`config.mk`:
```
export PLATFORM = asap7
export DESIGN_NAME = matrix_alu_seq
export DESIGN_NICKNAME = d
export VERILOG_FILES = /design/src/rtl/matrix_alu_pkg.sv /design/src/rtl/matrix_alu_seq_dot_lane.sv /design/src/rtl/matrix_alu_seq.sv
export SDC_FILE = /design/constraint.sdc
export NUM_CORES = 2
export LEC_CHECK = 0
export BUFFER_PORTS_ARGS = -buffer_cell BUFx2_ASAP7_75t_R
export CAP_MARGIN = 20
export CORE_UTILIZATION = 58
export CORNER = TC
export DETAILED_ROUTE_END_ITERATION = 12
export PLACE_DENSITY = 0.75
export SLEW_MARGIN = 20
export SYNTH_ARGS = -nofsm -noshare
export SYNTH_HDL_FRONTEND = slang
export SYNTH_SLANG_ARGS = --single-unit
```
`constraint.sdc`:
```
# times in ps, capacitances in fF
create_clock -name clk -period 1870 [get_ports clk]
set_input_delay 93.5 -clock clk [delete_from_list [all_inputs] [get_ports clk]]
set_output_delay 93.5 -clock clk [all_outputs]
set_load 5 [all_outputs]
```
`src/rtl/matrix_alu_pkg.sv`:
```
// Shared definitions for the sequential matrix ALU.
//   op_t    : operation codes carried on the 3-bit op port
//   state_t : controller states, also exported on the debug port
//   elem_idx / elem_lsb : row-major element addressing helpers
//   op_is_legal : true for the five supported op codes
package matrix_alu_pkg;

   typedef enum logic [2:0] {
      OP_ADD   = 3'd0,
      OP_SUB   = 3'd1,
      OP_SCAL  = 3'd2,
      OP_MMUL  = 3'd3,
      OP_TRANS = 3'd4
   } op_t;

   typedef enum logic [1:0] {
      IDLE    = 2'd0,
      CAPTURE = 2'd1,
      RUN     = 2'd2,
      DONE    = 2'd3
   } state_t;

   // Linear index of element (r,c) in an n-column row-major matrix.
   function automatic int elem_idx(input int r, input int c, input int n);
      return r * n + c;
   endfunction

   // Bit offset of element (r,c) for w-bit elements.
   function automatic int elem_lsb(input int r, input int c, input int n, input int w);
      return elem_idx(r, c, n) * w;
   endfunction

   function automatic logic op_is_legal(input logic [2:0] o);
      return (o <= 3'd4);
   endfunction

endpackage

```
`src/rtl/matrix_alu_seq_dot_lane.sv`:
```
// matrix_dot_lane: combinational N-lane signed dot product.
//   a_vec, b_vec : N packed W-bit signed elements, lane k at [k*W +: W]
//   sum          : full-width signed sum of the N products (2W+clog2(N) bits)
//   oor          : sum lies outside the W-bit signed range
// Driving a single lane and zeroing the rest yields a plain W x W product.
module matrix_dot_lane
   import matrix_alu_pkg::*;
#(
   parameter  int N  = 5,
   parameter  int W  = 8,
   localparam int AW = 2 * W + $clog2(N)
) (
   input  logic [N*W-1:0]       a_vec,
   input  logic [N*W-1:0]       b_vec,
   output logic signed [AW-1:0] sum,
   output logic                 oor
);

   logic signed [AW-1:0] prod [N];

   always_comb begin
      for (int k = 0; k < N; k++) begin
         prod[k] = AW'($signed(a_vec[k*W +: W])) * AW'($signed(b_vec[k*W +: W]));
      end
   end

   always_comb begin
      sum = '0;
      for (int k = 0; k < N; k++) begin
         sum = sum + prod[k];
      end
   end

   // In range exactly when every bit from the W-bit sign position upward agrees.
   assign oor = !((&sum[AW-1:W-1]) || (~|sum[AW-1:W-1]));

endmodule

```
`src/rtl/matrix_alu_seq.sv`:
```
// matrix_alu_seq: sequential N x N matrix ALU (add, sub, scalar multiply,
// matrix multiply, transpose) on W-bit signed row-major matrices.
//   clk, rst        : clock, synchronous active-high reset
//   start, op       : request and op code, sampled together
//   mat_a, mat_b    : operand matrices, scalar : scalar operand
//   busy, done      : in progress / one-cycle completion pulse
//   result          : result matrix, held between operations
//   overflow        : any element overflowed in the last operation
//   illegal         : last accepted op code was unsupported
//   state_dbg       : current controller state (state_t encoding)
//
// Handshake: start is accepted only while busy=0 (IDLE or DONE); on the
// accepting edge all operands are registered, so later input changes do not
// matter. busy stays high through CAPTURE and RUN, start is ignored (not
// queued) while busy, and done is high for exactly the one DONE cycle, never
// together with busy. Holding start in DONE chains the next op directly.
module matrix_alu_seq
   import matrix_alu_pkg::*;
#(
   parameter int N = 5,
   parameter int W = 8
) (
   input  logic             clk,
   input  logic             rst,
   input  logic             start,
   input  logic [2:0]       op,
   input  logic [N*N*W-1:0] mat_a,
   input  logic [N*N*W-1:0] mat_b,
   input  logic [W-1:0]     scalar,
   output logic             busy,
   output logic             done,
   output logic [N*N*W-1:0] result,
   output logic             overflow,
   output logic             illegal,
   output logic [1:0]       state_dbg
);

   localparam int MW = N * N * W;
   localparam int CW = $clog2(N);
   localparam int AW = 2 * W + $clog2(N);

   state_t        state_q, state_d;
   logic [MW-1:0] a_q, a_d, b_q, b_d;
   logic [MW-1:0] work_q, work_d, result_q, result_d;
   logic [W-1:0]  scalar_q, scalar_d;
   logic [2:0]    op_q, op_d;
   logic [CW-1:0] i_q, i_d, j_q, j_d;
   logic          ovf_acc_q, ovf_acc_d;
   logic          overflow_q, overflow_d;
   logic          illegal_q, illegal_d;

   logic [N*W-1:0]       lane_a   [N];
   logic [N*W-1:0]       lane_b   [N];
   logic signed [AW-1:0] lane_sum [N];
   logic                 lane_oor [N];

   // Lane 0 computes the MMUL dot product (row i of A with column j of B).
   // For SCAL each lane c produces one row element using only its lane 0,
   // which keeps SCAL at one row per cycle like the other element-wise ops.
   always_comb begin
      for (int c = 0; c < N; c++) begin
         lane_a[c] = '0;
         lane_b[c] = '0;
      end
      if (op_q == OP_MMUL) begin
         for (int k = 0; k < N; k++) begin
            lane_a[0][k*W +: W] = a_q[elem_lsb(int'(i_q), k, N, W) +: W];
            lane_b[0][k*W +: W] = b_q[elem_lsb(k, int'(j_q), N, W) +: W];
         end
      end else if (op_q == OP_SCAL) begin
         for (int c = 0; c < N; c++) begin
            lane_a[c][W-1:0] = a_q[elem_lsb(int'(i_q), c, N, W) +: W];
            lane_b[c][W-1:0] = scalar_q;
         end
      end
   end

   for (genvar g = 0; g < N; g++) begin : g_lane
      matrix_dot_lane #(.N(N), .W(W)) u_lane (
         .a_vec (lane_a[g]),
         .b_vec (lane_b[g]),
         .sum   (lane_sum[g]),
         .oor   (lane_oor[g])
      );
   end

   always_comb begin
      logic [W-1:0] ea, eb, er;
      logic         step_ovf, last;
      state_d    = state_q;
      a_d        = a_q;
      b_d        = b_q;
      scalar_d   = scalar_q;
      op_d       = op_q;
      i_d        = i_q;
      j_d        = j_q;
      work_d     = work_q;
      result_d   = result_q;
      ovf_acc_d  = ovf_acc_q;
      overflow_d = overflow_q;
      illegal_d  = illegal_q;
      ea         = '0;
      eb         = '0;
      er         = '0;
      step_ovf   = 1'b0;
      last       = 1'b0;
      unique case (state_q)
         IDLE, DONE: begin
            if (start) begin
               state_d   = CAPTURE;
               a_d       = mat_a;
               b_d       = mat_b;
               scalar_d  = scalar;
               op_d      = op;
               i_d       = '0;
               j_d       = '0;
               ovf_acc_d = 1'b0;
            end else begin
               state_d = IDLE;
            end
         end
         CAPTURE: begin
            if (op_is_legal(op_q)) begin
               state_d = RUN;
            end else begin
               // Unsupported op: skip RUN, leave result untouched.
               state_d    = DONE;
               illegal_d  = 1'b1;
               overflow_d = 1'b0;
            end
         end
         RUN: begin
            if (op_q == OP_MMUL) begin
               work_d[elem_lsb(int'(i_q), int'(j_q), N, W) +: W] = lane_sum[0][W-1:0];
               step_ovf = lane_oor[0];
               last     = (i_q == CW'(N - 1)) && (j_q == CW'(N - 1));
               if (j_q == CW'(N - 1)) begin
                  j_d = '0;
                  i_d = i_q + 1'b1;
               end else begin
                  j_d = j_q + 1'b1;
               end
            end else begin
               for (int c = 0; c < N; c++) begin
                  ea = a_q[elem_lsb(int'(i_q), c, N, W) +: W];
                  eb = b_q[elem_lsb(int'(i_q), c, N, W) +: W];
                  case (op_q)
                     OP_ADD: begin
                        er = ea + eb;
                        step_ovf |= (ea[W-1] == eb[W-1]) && (er[W-1] != ea[W-1]);
                     end
                     OP_SUB: begin
                        er = ea - eb;
                        step_ovf |= (ea[W-1] != eb[W-1]) && (er[W-1] != ea[W-1]);
                     end
                     OP_SCAL: begin
                        er = lane_sum[c][W-1:0];
                        step_ovf |= lane_oor[c];
                     end
                     OP_TRANS: er = a_q[elem_lsb(c, int'(i_q), N, W) +: W];
                     default:  er = '0;
                  endcase
                  work_d[elem_lsb(int'(i_q), c, N, W) +: W] = er;
               end
               last = (i_q == CW'(N - 1));
               i_d  = i_q + 1'b1;
            end
            ovf_acc_d = ovf_acc_q | step_ovf;
            // Publish the whole buffer (including this step) in one edge.
            if (last) begin
               state_d    = DONE;
               result_d   = work_d;
               overflow_d = ovf_acc_d;
               illegal_d  = 1'b0;
               i_d        = '0;
               j_d        = '0;
            end
         end
         default: state_d = IDLE;
      endcase
   end

   always_ff @(posedge clk) begin
      if (rst) begin
         state_q    <= IDLE;
         a_q        <= '0;
         b_q        <= '0;
         scalar_q   <= '0;
         op_q       <= '0;
         i_q        <= '0;
         j_q        <= '0;
         work_q     <= '0;
         result_q   <= '0;
         ovf_acc_q  <= 1'b0;
         overflow_q <= 1'b0;
         illegal_q  <= 1'b0;
      end else begin
         state_q    <= state_d;
         a_q        <= a_d;
         b_q        <= b_d;
         scalar_q   <= scalar_d;
         op_q       <= op_d;
         i_q        <= i_d;
         j_q        <= j_d;
         work_q     <= work_d;
         result_q   <= result_d;
         ovf_acc_q  <= ovf_acc_d;
         overflow_q <= overflow_d;
         illegal_q  <= illegal_d;
      end
   end

   assign busy      = (state_q == CAPTURE) || (state_q == RUN);
   assign done      = (state_q == DONE);
   assign result    = result_q;
   assign overflow  = overflow_q;
   assign illegal   = illegal_q;
   assign state_dbg = state_q;

endmodule

```
== Word-level counts from Yosys, hierarchy flattened ==
Cells that the tools add are included.

* Register bits: 822
* Latch bits: 0
* RAM bits: 0
* Memory bits (read-only): 0
* Input port bits: 414
* Output and inout port bits: 206
* Word-level logic and storage cells: 260
* Memories kept: 0

* Add/subtract/negate cells: 35
* Multiply operators: 10
* Div/mod/pow operators: 0
* Order comparisons: 1
* Equality and inequality tests: 34
* Shift operators: 32
* Muxes and demuxes: 75
* Bitwise operators: 13
* Reduce and logical (&&, ||, !) cells: 48

{| class="wikitable"
|+ Operator list
! operator !! number
|-
| 200-bit by 32-bit indexed part select with 8-bit output || 10
|-
| 200-bit bitwise mux || 6
|-
| 8-bit by 33-bit variable shift with 200-bit output (first input constant) || 6
|-
| 8-bit by 33-bit indexed part select with 200-bit output || 6
|-
| 200-bit by 9-bit indexed part select with 8-bit output || 4
|-
| 200-bit by 10-bit indexed part select with 8-bit output || 2
|-
| 200-bit by 7-bit indexed part select with 8-bit output || 2
|-
| 200-bit by 8-bit indexed part select with 8-bit output || 2
|-
| 200-bit 2-to-1 mux || 1
|-
| 8-bit 2-to-1 mux || 23
|-
| 32-bit negator with 33-bit output || 5
|-
| 8-bit one-hot mux with 4 select lines || 5
|-
| 8-bit by 8-bit multiplier with 16-bit output || 9
|-
| 19-bit adder || 4
|-
| 32-bit 2-to-1 mux || 2
|-
| 12-bit AND reduction || 5
|-
| 12-bit OR reduction || 5
|-
| 29-bit by 3-bit adder with 29-bit output (second input constant) || 2
|-
| 8-bit adder || 5
|-
| 8-bit subtractor || 5
|-
| 10-bit negator with 33-bit output || 1
|-
| 29-bit by 2-bit adder with 29-bit output (second input constant) || 1
|-
| 29-bit by 4-bit adder with 29-bit output || 1
|-
| 3-bit 2-to-1 mux || 7
|-
| 33 further kinds || 129
|}

== Longest topological paths before layout ==
* Depth in word-level cells: 35
* Gate-level depth with buffers: 52
* Gate-level depth less buffers: 42

== Cells and area by module ==
From an unflattened synthesis, not the netlist that was laid out.

* Cell total of the unflattened synthesis: 16417
* Area, all modules: 1821.858 µm²

{| class="wikitable"
|+ By module, submodules not included
! module !! instances !! cells each !! area each (µm²) !! seq. area each (µm²)
|-
| matrix_alu_seq || 1 || 6718 || 804.976 || 239.695
|-
| matrix_dot_lane at g_lane[0].u_lane ... || 3 || 1951 || 204.572 || 0.000
|-
| matrix_dot_lane at g_lane[4].u_lane || 1 || 1928 || 201.846 || 0.000
|-
| matrix_dot_lane at g_lane[3].u_lane || 1 || 1918 || 201.321 || 0.000
|}

== Worst setup path before layout ==
No wires, ideal clock.

* Path type: register to register
* Start: register i_q[1]
* End: register ovf_acc_q
* Setup time: 19.8 ps
* Data arrival time: 1646.6 ps
* Required time: 1850.2 ps
* Path slack: 203.6 ps
* Cell stages (with the launch flop): 49
* Path buffers: 14
* Period minus slack after synthesis: 1666.4 ps
* Cells stage by stage: DFFHQNx1 -> BUFx6f -> BUFx3 -> BUFx2 -> BUFx2 -> BUFx2 -> BUFx2 -> BUFx2 -> BUFx2 -> BUFx2 -> BUFx2 -> BUFx2 -> BUFx2 -> AO21x1 -> AO21x1 -> AOI21x1 -> BUFx2 -> BUFx2 -> [... 13 more ...] -> FAx1 -> MAJx2 -> MAJx2 -> FAx1 -> INVx1 -> FAx1 -> MAJx2 -> MAJx2 -> MAJx2 -> MAJx2 -> MAJx2 -> INVx1 -> OR3x1 -> OA211x2 -> OA211x2 -> AO31x2 -> AOI21x1 -> AO31x2

* Cells in the longest elaborated chain, start to end: 34
* Elaborated cells between the ends (all ways): 133
* Those cells by class: add/sub (18); mul (10); eq/ne (20); shift (10); mux (27); bitwise (13); reduce/logical (35)

{| class="wikitable"
|+ Ends and longest elaborated chain
! element !! RTL line !! RTL
|-
| start, declared || matrix_alu_seq.sv:47 || <nowiki>logic [CW-1:0] i_q, i_d, j_q, j_d;</nowiki>
|-
| start signal, assigned || matrix_alu_seq.sv:203 || <nowiki>i_q <= i_d;</nowiki>
|-
| 3-bit by 3-bit multiplier with 6-bit output * || matrix_alu_pkg.sv:25 || <nowiki>return r * n + c;</nowiki>
|-
| 29-bit by 2-bit adder with 29-bit output or 200-bit by 32-bit indexed part select with 8-bit output (tied branches) || n/a ||
|-
| 200-bit by 32-bit indexed part select with 8-bit output or 8-bit 2-to-1 mux (tied branches) || n/a ||
|-
| 32-bit 2-to-1 mux or 8-bit 2-to-1 mux (tied branches) || matrix_alu_seq.sv:65 || <nowiki>if (op_q == OP_MMUL) begin</nowiki>
|-
| 8-bit by 8-bit multiplier with 16-bit output || matrix_alu_seq_dot_lane.sv:23 || <nowiki>prod[k] = AW'($signed(a_vec[k*W +: W])) * AW'($signed(b_vec[k*W +: W]));</nowiki>
|-
| 19-bit adder (4 in series) || matrix_alu_seq_dot_lane.sv:30 || <nowiki>sum = sum + prod[k];</nowiki>
|-
| 12-bit OR reduction || matrix_alu_seq_dot_lane.sv:35 || <nowiki>assign oor = !((&sum[AW-1:W-1]) || (~|sum[AW-1:W-1]));</nowiki>
|-
| 1-bit logical NOT || matrix_alu_seq_dot_lane.sv:35 ||
|-
| [... 15 more ...] || n/a ||
|-
| 1-bit 2-to-1 mux || matrix_alu_seq.sv:133 || <nowiki>if (op_q == OP_MMUL) begin</nowiki>
|-
| 1-bit 2-to-1 mux || matrix_alu_seq.sv:107 || <nowiki>unique case (state_q)</nowiki>
|-
| 1-bit bitwise OR (on tied branches) || matrix_alu_seq.sv:158, matrix_alu_seq.sv:150, matrix_alu_seq.sv:154 ||
|-
| 1-bit one-hot mux with 3 select lines || matrix_alu_seq.sv:147 || <nowiki>case (op_q)</nowiki>
|-
| 1-bit 2-to-1 mux * || matrix_alu_seq.sv:133 ||
|-
| 1-bit 2-to-1 mux * || matrix_alu_seq.sv:107 ||
|-
| 1-bit bitwise OR * || matrix_alu_seq.sv:168 || <nowiki>ovf_acc_d = ovf_acc_q | step_ovf;</nowiki>
|-
| 1-bit one-hot mux with 2 select lines * || matrix_alu_seq.sv:107 ||
|-
| end signal, assigned || matrix_alu_seq.sv:207 || <nowiki>ovf_acc_q <= ovf_acc_d;</nowiki>
|-
| end, declared || matrix_alu_seq.sv:48 || <nowiki>logic ovf_acc_q, ovf_acc_d;</nowiki>
|}

Every way passes the cells marked *; elsewhere a longest branch is shown, timed or not. The select of a mux whose other input is x is not followed.
A chain may end at the register's enable or synchronous reset.

== Worst setup path after layout ==
* Start: register i_q[0]
* End: register ovf_acc_q

The elaborated chain is that of the path after synthesis.

==> impl_metrics.csv <==
group,metric,value,unit
clock_tree,cts_sinks,822,
global_routing,grt-ovfl-total,0,
worst_setup_path,slowest_delay,111,ps
worst_setup_path,cp-end-kind,"flop",
worst_setup_path,critical_path_depth,37,
logic_synthesis,syn-num-nets,10711,
timing,tns,0,ps
logic_synthesis,ys_ff_latch,822,
timing,fin_skew,17.9,ps
timing,fmax,0.577,GHz
clock_tree,clk_pin_slew_worst_paths,20,ps
worst_setup_path,critical_path_buf_inv_count,8,
power_and_ir_drop,powerDensity,1850,nW/um^2
worst_setup_path,worstSetupStartpointType,"flop",
power_and_ir_drop,internal_power,1.33,mW
power_and_ir_drop,vdd_drop_max,1.49,mV
clock_tree,cts_resized,0,
floorplan,dieArea,2150,sq um
clock_tree,cts_tree,"done",
placed_design,placed_cells,10101,
worst_setup_path,crit_type,"reg -> reg",
worst_setup_path,r2r_slack,138,ps
power_and_ir_drop,p_sw,855,uW
status,violations,"max-slew violations",
logic_synthesis,yosysWarnings,1,
logic_synthesis,ys_seq_area_frac,0.210,
floorplan,die_w,46.4,um
finish,area_growth_syn_to_layout,3.51,%
clock_tree,cts_hold_buf,0,
placed_design,numPortBuffers,619,
logic_synthesis,synth_ff_type,"DFFHQNx1",
route,top_layer,"M7",
floorplan,die_h,46.4,um
logic_synthesis,ys_async_sr_fraction,0,
floorplan,initial_core_util,0.586,
clock_tree,cts_buffer_depth,3,
worst_setup_path,cp_top_family,"adder cells",
timing,tightestPinTransition,415,ps
logic_synthesis,synth_top_area_frac,0.210,
worst_setup_path,crit_fanout,169,
global_routing,grt_max_degree,186,
logic_synthesis,syn_inst,9805,
worst_setup_path,worstSetupEndpoint,"ovf_acc_q$_SDFFE_PP0P_",
logic_synthesis,synthTopCellsByArea,"DFFHQNx1 21%, OA211x2 10%, FAx1 8.8%, AO21x1 6.6%, AND2x2 5.7%",
worst_setup_path,crit_arrival,1823,ps
worst_setup_path,rr_worst_depth,37,
route,avgRoutedWirePerCell,3.84,um
timing,grt_setup_unrepaired,"no",
global_routing,grt_pass1_vias,83053,
floorplan,coreArea,1950,sq um
clock_tree,cts_root_buffer,"BUFx16f",
route,totalWireLength,39.2,mm
timing,min_period,1732,ps
timing,hold_violations,0,
route,via_count,95809,
route,wl_m4,7.54,mm
route,first_pass_iters,7,
logic_synthesis,yosysTopAreaCell,"DFFHQNx1",
route,wl_m3,17.5,mm
placed_design,hpwlAfterDp,30.1,mm
timing,setup_viol,0,
logic_synthesis,yosys.cell_types.count,54,
worst_setup_path,required,1961,ps
global_routing,grt_pass1_wl,54.1,mm
power_and_ir_drop,power_frac_seq,0.312,
route,wl_m2,10.6,mm
worst_setup_path,crit_start,"i_q[0]$_SDFFE_PP0P_",
flow_run,maxCapViolCount,0,
timing,slew_headroom,-0.295,
clock_tree,postCtsSetupBuffers,0,
finish,fin_area,1180,sq um
global_routing,grtUsageTotal,0.208,
clock_tree,h-tree-depth,2,
worst_setup_path,cp_slowest_cell,"BUFx3",
power_and_ir_drop,swShare,0.390,
finish,layout-drive-gt1-share,0.390,
logic_synthesis,synth_area,1140,sq um
power_and_ir_drop,power_leakage,1190,nW
route,via_per_inst,9.39,
finish,num-nets-final,10667,
floorplan,ios,620,
worst_setup_path,r2r-start,"i_q[0]$_SDFFE_PP0P_",
route,drtAntennaViolNets,0,
clock_tree,cts_buffers,46,
worst_setup_path,r2r-end,"ovf_acc_q$_SDFFE_PP0P_",
power_and_ir_drop,combPwrFrac,0.453,
power_and_ir_drop,clkPwrFrac,0.236,
placed_design,place_congestion,0.733,
finish,fin_cells,10206,
timing,period_share,0.926,
min_path,hp-class,"in -> reg",
worst_setup_path,cpMostUsedCell,"MAJx2",
placed_design,postPlaceCellArea,1150,sq um
finish,antenna_cells,0,
route,route.detailed.drc,0,
status,status,"finished, violations left",
route,drt_first_iter_violations,3720,
floorplan,std_cell_rows,163,
timing,drv_slew,82,
power_and_ir_drop,finalPower,2.19,mW
logic_synthesis,synth_area_per_cell,0.116,sq um
clock_tree,clock_latency,106,ps
cell type report:
type | instances | area (sq um)
clock buffers | 65 | 24.6
clock inverters | 20 | 3.83
fillers | 10241 | 767
inverters | 1436 | 63.2
multi-input cells | 6708 | 775
flip-flops and latches | 822 | 240
well taps | 408 | 11.9
repair buffers | 747 | 63.0
synthesized netlist by cell type, drive strengths merged, types with 51 or more instances:
cell type	count
AND2	740
AND3	226
AO21	864
AO221	220
AO32	69
AOI21	51
AOI211	148
BUF	839
DFFHQN	822
FA	492
INV	1436
MAJ	163
NAND2	740
NOR2	314
OA21	387
OA211	974
OAI22	107
OR2	110
OR3	253
OR4	51
XNOR2	361
XOR2	135
cells in the final DEF, fill, tap and decap left out, types with 55 or more instances in the layout:
cell,Yosys,routed
AND3x1,226,226
XOR2x2,134,134
BUFx24,0,55
BUFx3,27,89
MAJx2,163,163
OAI22x1,107,107
OR2x2,110,110
AND2x2,738,738
INVx1,1423,1422
FAx1,492,492
AOI211x1,148,148
XNOR2x2,356,356
DFFHQNx1,822,816
AO21x1,863,862
NAND2x1,738,738
AO221x1,220,220
OA21x2,387,387
OA211x2,974,974
OR3x1,253,253
BUFx2,782,620
AO32x1,69,69
NOR2x1,313,313
power by group through the flow:
stage	Combinational [mW]	Sequential (mW)	Clock, mW
after detailed placement	0.950	0.699	0
after global routing	1.01	0.683	0.527
after floorplan	0.783	0.679	0
final	0.991	0.683	0.516
after CTS	0.952	0.682	0.513
after global placement	0.942	0.699	0
worst min-delay path by stage:
| stage | end | cells past startpoint | startpoint |
|---|---|---|---|
| 2_1_floorplan | work_q[147]$_SDFFE_PP0P_ | 1 | work_q[147]$_SDFFE_PP0P_ |
| 3_3_place_gp | work_q[9]$_SDFFE_PP0P_ | 1 | work_q[9]$_SDFFE_PP0P_ |
| 3_5_place_dp | work_q[187]$_SDFFE_PP0P_ | 1 | work_q[187]$_SDFFE_PP0P_ |
| 4_1_cts | b_q[155]$_SDFFE_PP0P_ | 2 | mat_b[155] |
| 5_1_grt | a_q[91]$_SDFFE_PP0P_ | 2 | mat_a[91] |
| 6_report | a_q[126]$_SDFFE_PP0P_ | 2 | mat_a[126] |
layer usage:
layer,global-route usage,vias up
M7,0.0115,-
M6,0.00687,47
M5,0.0982,129
M4,0.119,1739
M3,0.389,10494
M2,0.414,51305
M1,-,32095
cell families (layout without fill, tap and decap cells):
| kind of cell | count (synthesis) | in the layout | synth area share |
|---|---|---|---|
| AOI/OAI and AO/OA | 3040 | 3040 | 0.306 |
| xor gates and xnor gates | 496 | 496 | 0.0698 |
| adders and majority gates | 655 | 655 | 0.107 |
| buffers and inverters | 2275 | 2268 | 0.111 |
| DFF | 822 | 822 | 0.210 |
| and+or+nand+nor | 2517 | 2517 | 0.196 |
stage by stage:
step	util	hold slack, ps	setup slack [ps]
final	0.606	17.6	138
after global routing	0.606	14.6	97.5
after CTS	0.603	7.97	189
after detailed placement	0.588	57.3	183
after global placement	0.588	57.4	219
after floorplan	-	55.5	204
registers in the layout, indices dropped and copies added, names as in the netlist, 2 cells and up:
register	count
op_q	3
a_q	200
b_q	200
result	200
scalar_q	8
work_q	200
i_q	3
state_dbg	2
j_q	3
(Power assumes the default switching activity.)
